### src/rtl/alu_seq_unit.sv
// ---------------------------------------------------------------------------
// alu_seq_unit
//   Registered ALU with a valid/ready handshake on the request side and on the
//   result side. Most opcodes finish in one cycle. Popcount (0x8) and CRC (0x9)
//   run bit-serially over M CALC cycles, taking one bit of A per cycle, MSB first.
//
// Handshake: a transfer happens on a rising edge where valid & ready are both
//   high. The producer holds valid and the payload until that edge. o_valid
//   stays high, with a stable payload, until i_ready is sampled high.
//
// Ports
//   i_clk, i_rst          clock, asynchronous active-high reset
//   i_valid / o_ready     request handshake; o_ready is high only in IDLE
//   i_argA, i_argB        operands, captured on accept
//   i_oper                opcode, captured on accept
//   o_valid / i_ready     result handshake
//   o_result              registered result
//   o_PF, o_NF            parity / inverted parity of o_result
//   o_BF1, o_BF0          exactly one 1 / exactly one 0 in o_result
//   o_ERR                 illegal opcode
// ---------------------------------------------------------------------------
module alu_seq_unit #(
    parameter int M     = 8,
    parameter int N     = 4,
    parameter int CRC_W = 4
) (
    input  logic         i_clk,
    input  logic         i_rst,
    input  logic         i_valid,
    output logic         o_ready,
    input  logic [M-1:0] i_argA,
    input  logic [M-1:0] i_argB,
    input  logic [N-1:0] i_oper,
    output logic         o_valid,
    input  logic         i_ready,
    output logic [M-1:0] o_result,
    output logic         o_PF,
    output logic         o_NF,
    output logic         o_BF1,
    output logic         o_BF0,
    output logic         o_ERR
);

    localparam int CNT_W = (M > 1) ? $clog2(M) : 1;

    localparam logic [1:0] S_IDLE = 2'd0;
    localparam logic [1:0] S_CALC = 2'd1;
    localparam logic [1:0] S_DONE = 2'd2;

    localparam logic [N-1:0] OP_ADD   = N'(0);
    localparam logic [N-1:0] OP_OR    = N'(1);
    localparam logic [N-1:0] OP_NOR   = N'(2);
    localparam logic [N-1:0] OP_SHL   = N'(3);
    localparam logic [N-1:0] OP_SAR   = N'(4);
    localparam logic [N-1:0] OP_GRAY  = N'(5);
    localparam logic [N-1:0] OP_U1U2  = N'(6);
    localparam logic [N-1:0] OP_THERM = N'(7);
    localparam logic [N-1:0] OP_POP   = N'(8);
    localparam logic [N-1:0] OP_CRC   = N'(9);
    localparam logic [N-1:0] OP_PRIO  = N'(10);

    localparam logic [M-1:0]     LP_M    = M'(M);
    localparam logic [CNT_W-1:0] LP_LAST = CNT_W'(M - 1);

    // FSM and serial-engine state
    logic [1:0]       r_state;
    logic [CNT_W-1:0] r_cnt;
    logic [M-1:0]     r_shift;   // captured A, shifted left so the MSB is the current bit
    logic [M-1:0]     r_acc;     // popcount accumulator
    logic [CRC_W-1:0] r_crc;     // CRC remainder register
    logic [CRC_W-1:0] r_poly;    // generator low bits (leading x^CRC_W is implicit)
    logic             r_is_crc;

    // Output registers
    logic [M-1:0] r_result;
    logic         r_pf;
    logic         r_nf;
    logic         r_bf1;
    logic         r_bf0;
    logic         r_err;

    // Single-cycle datapath, evaluated on the live inputs during IDLE
    logic signed [M-1:0] w_sar;
    logic [M-1:0]        w_prio;
    logic [M-1:0]        w_single;
    logic                w_illegal;
    logic                w_serial;

    // Serial step
    logic             w_bit;
    logic [M-1:0]     w_pop_next;
    logic             w_fb;
    logic [CRC_W-1:0] w_crc_next;
    logic [M-1:0]     w_calc_res;
    logic             w_last;
    logic [M-1:0]     w_res_load;

    assign o_ready  = (r_state == S_IDLE) & ~i_rst;
    assign o_valid  = (r_state == S_DONE);
    assign o_result = r_result;
    assign o_PF     = r_pf;
    assign o_NF     = r_nf;
    assign o_BF1    = r_bf1;
    assign o_BF0    = r_bf0;
    assign o_ERR    = r_err;

    // Kept in its own signed net so the surrounding unsigned mux cannot turn
    // the arithmetic shift into a logical one.
    assign w_sar = $signed(i_argA) >>> i_argB;

    always_comb begin
        w_prio = '1;
        for (int i = 0; i < M; i++) begin
            if (i_argA[i]) begin
                w_prio = M'(i);
            end
        end
    end

    always_comb begin
        w_single  = '0;
        w_illegal = 1'b0;
        w_serial  = 1'b0;
        case (i_oper)
            OP_ADD:   w_single = i_argA + i_argB;
            OP_OR:    w_single = i_argA | i_argB;
            OP_NOR:   w_single = ~(i_argA | i_argB);
            OP_SHL:   w_single = (i_argB >= LP_M) ? '0 : (i_argA << i_argB);
            OP_SAR: begin
                if (i_argB >= LP_M) begin
                    w_single = {M{i_argA[M-1]}};
                end else begin
                    w_single = w_sar;
                end
            end
            OP_GRAY:  w_single = i_argA ^ (i_argA >> 1);
            OP_U1U2:  w_single = i_argA[M-1] ? (i_argA + 1'b1) : i_argA;
            // A shift of M or more clears the mask, so the inversion saturates to all ones.
            OP_THERM: w_single = ~({M{1'b1}} << i_argA);
            OP_POP:   w_serial = 1'b1;
            OP_CRC:   w_serial = 1'b1;
            OP_PRIO:  w_single = w_prio;
            default:  w_illegal = 1'b1;
        endcase
    end

    // One bit of A per CALC cycle. The CRC step is the usual MSB-first LFSR,
    // which leaves (A * x^CRC_W) mod generator after M steps.
    assign w_bit      = r_shift[M-1];
    assign w_pop_next = r_acc + {{(M-1){1'b0}}, w_bit};
    assign w_fb       = r_crc[CRC_W-1] ^ w_bit;
    assign w_crc_next = {r_crc[CRC_W-2:0], 1'b0} ^ (w_fb ? r_poly : '0);
    assign w_calc_res = r_is_crc ? {{(M-CRC_W){1'b0}}, w_crc_next} : w_pop_next;
    assign w_last     = (r_cnt == LP_LAST);
    assign w_res_load = (r_state == S_CALC) ? w_calc_res : w_single;

    always_ff @(posedge i_clk or posedge i_rst) begin
        if (i_rst) begin
            r_state  <= S_IDLE;
            r_cnt    <= '0;
            r_shift  <= '0;
            r_acc    <= '0;
            r_crc    <= '0;
            r_poly   <= '0;
            r_is_crc <= 1'b0;
            r_result <= '0;
            r_pf     <= 1'b0;
            r_nf     <= 1'b0;
            r_bf1    <= 1'b0;
            r_bf0    <= 1'b0;
            r_err    <= 1'b0;
        end else begin
            case (r_state)
                S_IDLE: begin
                    if (i_valid) begin
                        if (w_serial) begin
                            r_state  <= S_CALC;
                            r_cnt    <= '0;
                            r_shift  <= i_argA;
                            r_acc    <= '0;
                            r_crc    <= '0;
                            r_poly   <= i_argB[CRC_W-1:0];
                            r_is_crc <= (i_oper == OP_CRC);
                        end else begin
                            r_state  <= S_DONE;
                            r_result <= w_res_load;
                            r_pf     <= ^w_res_load;
                            r_nf     <= ~^w_res_load;
                            r_bf1    <= $onehot(w_res_load);
                            r_bf0    <= $onehot(~w_res_load);
                            r_err    <= w_illegal;
                        end
                    end
                end
                S_CALC: begin
                    r_shift <= {r_shift[M-2:0], 1'b0};
                    r_acc   <= w_pop_next;
                    r_crc   <= w_crc_next;
                    r_cnt   <= r_cnt + 1'b1;
                    if (w_last) begin
                        r_state  <= S_DONE;
                        r_cnt    <= '0;
                        r_result <= w_res_load;
                        r_pf     <= ^w_res_load;
                        r_nf     <= ~^w_res_load;
                        r_bf1    <= $onehot(w_res_load);
                        r_bf0    <= $onehot(~w_res_load);
                        r_err    <= 1'b0;
                    end
                end
                S_DONE: begin
                    if (i_ready) begin
                        r_state <= S_IDLE;
                    end
                end
                default: r_state <= S_IDLE;
            endcase
        end
    end

endmodule

### config.mk
export PLATFORM = asap7
export DESIGN_NAME = alu_seq_unit
export DESIGN_NICKNAME = d
export VERILOG_FILES = /design/src/rtl/alu_seq_unit.sv
export SDC_FILE = /design/constraint.sdc
export NUM_CORES = 1
export LEC_CHECK = 0
export ABC_AREA = 0
export BUFFER_PORTS_ARGS = -buffer_cell BUFx2_ASAP7_75t_R
export CORE_UTILIZATION = 44
export CORNER = TC
export CTS_CLUSTER_SIZE = 28
export DETAILED_ROUTE_END_ITERATION = 12
export HOLD_SLACK_MARGIN = 2.0
export PLACE_DENSITY = 0.68
export SYNTH_ARGS = -nofsm -noshare
export SYNTH_HDL_FRONTEND = slang
export SYNTH_SLANG_ARGS = --single-unit
export TNS_END_PERCENT = 5
### constraint.sdc
# times in ps, capacitances in fF
create_clock -name i_clk -period 720 [get_ports i_clk]
set_input_delay 36 -clock i_clk [delete_from_list [all_inputs] [get_ports i_clk]]
set_output_delay 36 -clock i_clk [all_outputs]
set_load 10 [all_outputs]
Yosys cells after proc, flatten, opt, wreduce, memory -nomap -nowiden
Cells that the tools add are included.
{"block": "totals", "inputBits": 24, "wordCells": 134, "ff_bits": 43}
{"block": "op_classes", "n_eq_ne": 20, "muxes": 59, "n_shift": 3, "order_cmp": 1, "n_reduce_logical": 11, "add_sub_neg": 18, "bitwise_logic": 9}
{"op": "$mux 8", "n": 20}
{"op": "$pmux 8 s9", "n": 1}
{"op": "$pmux 8 s2", "n": 3}
{"op": "$not 8->8", "n": 3}
{"op": "$mux 1", "n": 17}
{"op": "$add 1x1->2", "n": 8}
{"op": "$eq 4x3->1 const B", "n": 4}
{"op": "$add 2x2->3", "n": 4}
{"op": "$eq 4x1->1 const B", "n": 3}
{"op": "$eq 4x4->1 const B", "n": 3}
{"op": "$mux 4", "n": 3}
{"op": "$reduce_or 11->1", "n": 1}
{"op": "$pmux 1 s2", "n": 5}
{"op": "$mux 3", "n": 3}
{"op": "$reduce_and 3->1", "n": 3}
{"op": "$add 3x3->4", "n": 2}
{"op": "$add 8x1->8", "n": 1}
{"op": "$add 8x1->8 const B", "n": 1}
{"op": "$add 8x8->8", "n": 1}
{"op": "$eq 4x2->1 const B", "n": 2}
{"op": "$ge 8x4->1 const B", "n": 1}
{"op": "$mux 2", "n": 4}
{"op": "$ne 2x2->1 const B", "n": 4}
{"op": "$or 8x8->8", "n": 1}
{"op": "23 further kinds", "n": 23}

Depth between registers and ports, before layout
{"block": "depth", "word_depth": 18, "depth_mapped": 19}

Worst setup path before layout
OpenSTA, ideal clock, no wires.
{"block": "synth_path", "kind": "input port to flip-flop", "startpoint": "input i_argB[1]", "endpoint": "register r_pf (netlist: o_PF)", "slack_ps": 108.4, "cell_stages": 18, "arrival_ps": 592.8, "t_required_ps": 701.1, "setup_time_ps": 18.9, "path_cell_list": "BUFx2 > BUFx2 > BUFx2 > MAJx2 > MAJx2 > MAJx2 > MAJx2 > FAx1 > FAx1 > XOR2x2 > XNOR2x2 > OA211x2 > OA211x2 > AOI21x1 > XOR2x1 > XNOR2x1 > XNOR2x1 > AO21x2"}
{"block": "synth_via", "elab_chain_cells": 8, "word_cells_on_any_way": 15, "classes_between": "add/sub (1); order compare (1); shift (2); mux (8); bitwise (2); reduce/logical (1)"}
{"item": "from (decl)", "line_no": "32", "rtl": "input logic [M-1:0] i_argB,"}
{"item": "$ge 8x4->1 (tied with other cells)", "line_no": "128, 130"}
{"item": "$mux 8 (tied with other cells)", "line_no": "130", "rtl": "if (i_argB >= LP_M) begin"}
{"item": "$pmux 8 s9 *", "line_no": "124", "rtl": "case (i_oper)"}
{"item": "$mux 8 *", "line_no": "155", "rtl": "assign w_res_load = (r_state == S_CALC) ? w_calc_res : w_single;"}
{"item": "$reduce_xor 8->1 *", "line_no": "187, 204"}
{"item": "$mux 1", "line_no": "176", "rtl": "if (w_serial) begin"}
{"item": "$mux 1", "line_no": "175", "rtl": "if (i_valid) begin"}
{"item": "$pmux 1 s2 *", "line_no": "173", "rtl": "case (r_state)"}
{"item": "to (signal assigned)", "line_no": "187", "rtl": "r_pf <= ^w_res_load;"}
{"item": "to (signal assigned)", "line_no": "204", "rtl": "r_pf <= ^w_res_load;"}
{"item": "to (decl)", "line_no": "76", "rtl": "logic r_pf;"}
Mark *: on every way between the ends. The rest lies on a longest branch, timed or not. The select of a mux whose other input is x is not followed.
A chain may end at the register's enable or synchronous reset.

Worst setup path after layout
{"block": "layout_path", "startpoint": "register r_state[0]", "endpoint": "register r_bf1 (netlist: o_BF1)"}
{"block": "layout_via", "elab_chain_cells": 9, "word_cells_on_any_way": 20, "classes_between": "add/sub (7); eq/ne (5); mux (5); reduce/logical (3)"}
{"item": "from (decl)", "line_no": "66", "rtl": "logic [1:0] r_state;"}
{"item": "from (signal assigned)", "line_no": "159", "rtl": "r_state <= S_IDLE;"}
{"item": "from (signal assigned)", "line_no": "177", "rtl": "r_state <= S_CALC;"}
{"item": "from (signal assigned)", "line_no": "185", "rtl": "r_state <= S_DONE;"}
{"item": "$eq 2x1->1", "line_no": "155, 173"}
{"item": "$mux 8", "line_no": "155"}
{"item": "$add 1x1->2 (not written as such)", "line_no": "189, 206"}
{"item": "$add 2x2->3 (not written as such)", "line_no": "189, 206"}
{"item": "$add 3x3->4 (not written as such)", "line_no": "189, 206"}
{"item": "$eq 4x1->1", "line_no": "189, 206"}
{"item": "$mux 1", "line_no": "176"}
{"item": "$mux 1", "line_no": "175"}
{"item": "$pmux 1 s2", "line_no": "173"}
{"item": "to (signal assigned)", "line_no": "189", "rtl": "r_bf1 <= $onehot(w_res_load);"}
{"item": "to (signal assigned)", "line_no": "206", "rtl": "r_bf1 <= $onehot(w_res_load);"}
{"item": "to (decl)", "line_no": "78", "rtl": "logic r_bf1;"}
Parallel ways exist; a longest one is shown, timed or not. The select of a mux whose other input is x is not followed.

==> flow_summary_export.csv <==
group,metric,value,unit
drt,wl_m4,164,um
placement,dp_cells,667,
placement,postPlaceCellArea,69.2,um2
cells_and_area,finish.instance_area,69.9,um2
critical_path,slowest_stage,"FAx1",
logic_synthesis,syn-cell-area,65.1,um2
sta,rsz0062_at_grt,"false",
critical_path,rr_endpoint,"o_BF1",
die,die_h,14.2,um
die,dieArea,201,um2
critical_path,cp_top_family,"simple AND/OR/NAND/NOR gates",
logic_synthesis,ys_seq_elements,43,
critical_path,crit_fanout,28,
drt,wl,1550,um
logic_synthesis,async_flop_share,100,%
logic_synthesis,ys_warn_count,1,
drt,dr_wl_m3,809,um
drt,wl_per_cell,2.31,um
clock_network,cts_resized,0,
sta,fin_crit,588,ps
critical_path,worstPathCellList,"INVx1 > AND2x2 > AOI21x1 > AND4x1 > OAI21x1 > AO21x1 > OAI22x1 > FAx1 > OR3x4 > AOI21x1 > AO31x2",
critical_path,startpoint_type,"flop",
global_routing,gr-total-overflow,0,
clock_network,clk_pin_slew_worst_paths,23,ps
logic_synthesis,yosys.area.top_type,"DFFASRHQNx1",
pwr,p_leak,50.0,nW
logic_synthesis,synth_area_leaders,"DFFASRHQNx1, AO21x1, OA21x2",
drt,dr.first_iter.drc_count,125,
cells_and_area,nets,616,
drt,drcViolationCount,0,
logic_synthesis,ys_seq_area_share,25.0,%
die,initial_utilization,45.3,%
sta,maxSlewViolCount,0,
cells_and_area,n_antenna_cell,0,
clock_network,cts_setup_buffers,0,
critical_path,cpMostUsedCell,"AOI21x1",
clock_network,clock_sinks,43,
placement,dp_slack,99.9,ps
sta,max_freq,1700,MHz
global_routing,grt_usage,9.61,%
drt,vias,5332,
pwr,powerDensity,6100,mW/mm2
placement,io_buffer_count,38,
critical_path,crit_buf_inv,1,
drt,drt_pre_antenna_iters,4,
clock_network,clockBufferDepth,2,
sta,setup_tns,0,ps
cells_and_area,drive_above_1_share,31.6,%
job,cap_violations,0,
critical_path,worstPathArrival,627,ps
logic_synthesis,synth_cell_types,49,
placement,dpl.hpwl,1160,um
logic_synthesis,ys.flop_type,"DFFASRHQNx1",
run_status,outcome,"completed",
die,io_pins,39,
logic_synthesis,syn_avg_cell_area,0.122,um2
clock_network,h-tree-depth,2,
critical_path,path_class,"reg -> reg",
clock_network,cts_buffers,5,
global_routing,grt_max_degree,45,
clock_network,clock_latency,56,ps
clock_network,root_buffer,"BUFx4",
sta,slew_headroom,33.3,%
hold_path,hold_path.class,"in -> async",
cells_and_area,stdcell_count,674,
global_routing,grt_pass1_wl,2470,um
drt,ant_nets,0,
cells_and_area,area_growth,7.34,%
die,dieWidth,14.2,um
clock_network,postCtsHoldBufs,1,
cells_and_area,fin_util,48.6,%
sta,hold_violations,0,
critical_path,reg2reg_depth,11,
die,core-area,144,um2
sta,setup_violations,0,
logic_synthesis,netlist.area_leader.share,25.0,%
sta,worst_pin_slew,213,ps
critical_path,endpoint_kind,"flop",
clock_network,cts_tree,"built",
sta,skew,3.27,ps
die,num_rows,44,
cells_and_area,fillers,794,
critical_path,max_stage_delay,104,ps
critical_path,r2r_start,"r_state[0]",
logic_synthesis,synthCells,535,
critical_path,regToRegSetupSlack,132,ps
drt,wl_m2,559,um
sta,timing.final.crit_share,81.7,%
global_routing,first_global_vias,4814,
placement,globalplace.congestion,0.577,
critical_path,required,759,ps
sta,layout_setup_ws,132,ps
drt,routed.top_layer,"M5",
drt,routed_via_density,7.91,
pwr,ir_worst_vdd,1.43,mV
worst max path at each step:
stage / startpoint / endpoint / slack (ps) / cells past startpoint
after CTS: r_state[0] / o_BF1 / 139 / 11
after floorplan: i_argB[1] / o_PF / 108 / 18
after global placement: i_argB[0] / o_PF / 106 / 18
after detailed placement: i_argB[0] / o_PF / 100 / 18
final: r_state[0] / o_BF1 / 132 / 11
after global routing: r_state[0] / o_BF1 / 112 / 11
through the flow:
step / hold slack, ps / total power, mW
floorplan: 48.4 / 0.363
global placement: 61.5 / 0.389
detailed placement: 61.5 / 0.392
CTS: 17.0 / 0.427
global route: 16.4 / 0.441
finish: 14.5 / 0.426
logic make-up (layout without fill, tap and decap cells):
| kind of cell | Yosys count | in the layout | synth area share, % |
|---|---|---|---|
| compound gates | 180 | 180 | 31.1 |
| xor+xnor | 30 | 30 | 7.48 |
| fa+ha+maj | 10 | 10 | 2.58 |
| buf+inv | 99 | 108 | 9.20 |
| flops | 43 | 43 | 25.0 |
| other cells | 1 | 43 | 0.0672 |
| simple gates | 172 | 172 | 24.6 |
synth_stat cells (all sizes together), types with 5 or more instances:
library cell  number
AO221             10
XOR2               6
OA211             16
AND4              11
AND3              16
AO32              13
OA21              35
INV               59
NOR2              28
BUF               40
OR3               27
NAND2             28
DFFASRHQN         43
MAJ                5
OR2               19
OR4               15
AO21              53
XNOR2             24
FA                 5
OAI21             22
AND2              18
AOI21             13
power breakdown:
part / internal [mW] / total (mW) / switching (mW)
Sequential: 0.104 / 0.131 / 0.0266
Combinational: 0.115 / 0.260 / 0.145
Clock: 0.0140 / 0.0352 / 0.0211
routing by layer:
layer | up-vias | GRT usage, %
M1 | 1941 | -
M2 | 2957 | 22.1
M3 | 409 | 20.4
M4 | 25 | 2.09
M5 | 0 | 1.68
M6 | 0 | 0
M7 | - | 0
cell type report:
| cell class | instances | area (um2) | share of cell area, % |
|---|---|---|---|
| multi-input combinational | 392 | 42.8 | 61.2 |
| sequential | 43 | 16.3 | 23.3 |
| timing repair buffer | 43 | 3.19 | 4.57 |
| inverter | 59 | 2.60 | 3.71 |
| tap | 88 | 2.57 | 3.67 |
| tie | 43 | 1.88 | 2.69 |
| clock buffer | 6 | 0.583 | 0.834 |
tightest hold or removal path: stages:
cell,delay (ps)
BUFx2,15
INVx1,7
BUFx3,53
cell usage in the layout, fill, tap and decap left out, types with 2 or more instances in the layout:
| cell | Yosys | layout |
|---|---|---|
| AND2x2 | 18 | 18 |
| XNOR2x1 | 3 | 3 |
| OR5x1 | 4 | 4 |
| AOI211x1 | 2 | 2 |
| OA21x2 | 35 | 35 |
| AO22x1 | 2 | 2 |
| AOI21x1 | 13 | 13 |
| DFFASRHQNx1 | 43 | 43 |
| AO31x2 | 2 | 2 |
| FAx1 | 5 | 5 |
| OR4x2 | 2 | 2 |
| AO21x1 | 52 | 52 |
| OA22x2 | 4 | 4 |
| NOR2x1 | 28 | 28 |
| AND3x1 | 16 | 16 |
| XOR2x2 | 5 | 5 |
| OR2x2 | 18 | 18 |
| INVx1 | 58 | 58 |
| BUFx2 | 29 | 40 |
| OAI21x1 | 22 | 22 |
| AND4x1 | 11 | 11 |
| TIEHIx1 | 1 | 43 |
| AND5x1 | 3 | 3 |
| BUFx4 | 0 | 5 |
| XNOR2x2 | 21 | 21 |
| OR4x1 | 13 | 13 |
| NAND2x1 | 28 | 28 |
| MAJx2 | 5 | 5 |
| OAI22x1 | 2 | 2 |
| OR3x1 | 26 | 26 |
| OA221x2 | 2 | 2 |
| AO221x1 | 9 | 9 |
| BUFx3 | 4 | 4 |
| OA211x2 | 16 | 16 |
| AO32x1 | 13 | 13 |
| NAND3x1 | 2 | 2 |
registers in the layout, indices dropped and copies added (netlist names), 2 cells and up:
register,cells
o_result,8
r_state,2
r_shift,8
r_crc,4
r_acc,8
r_poly,4
r_cnt,3
No activity file was read; power rests on OpenSTA's default activity.
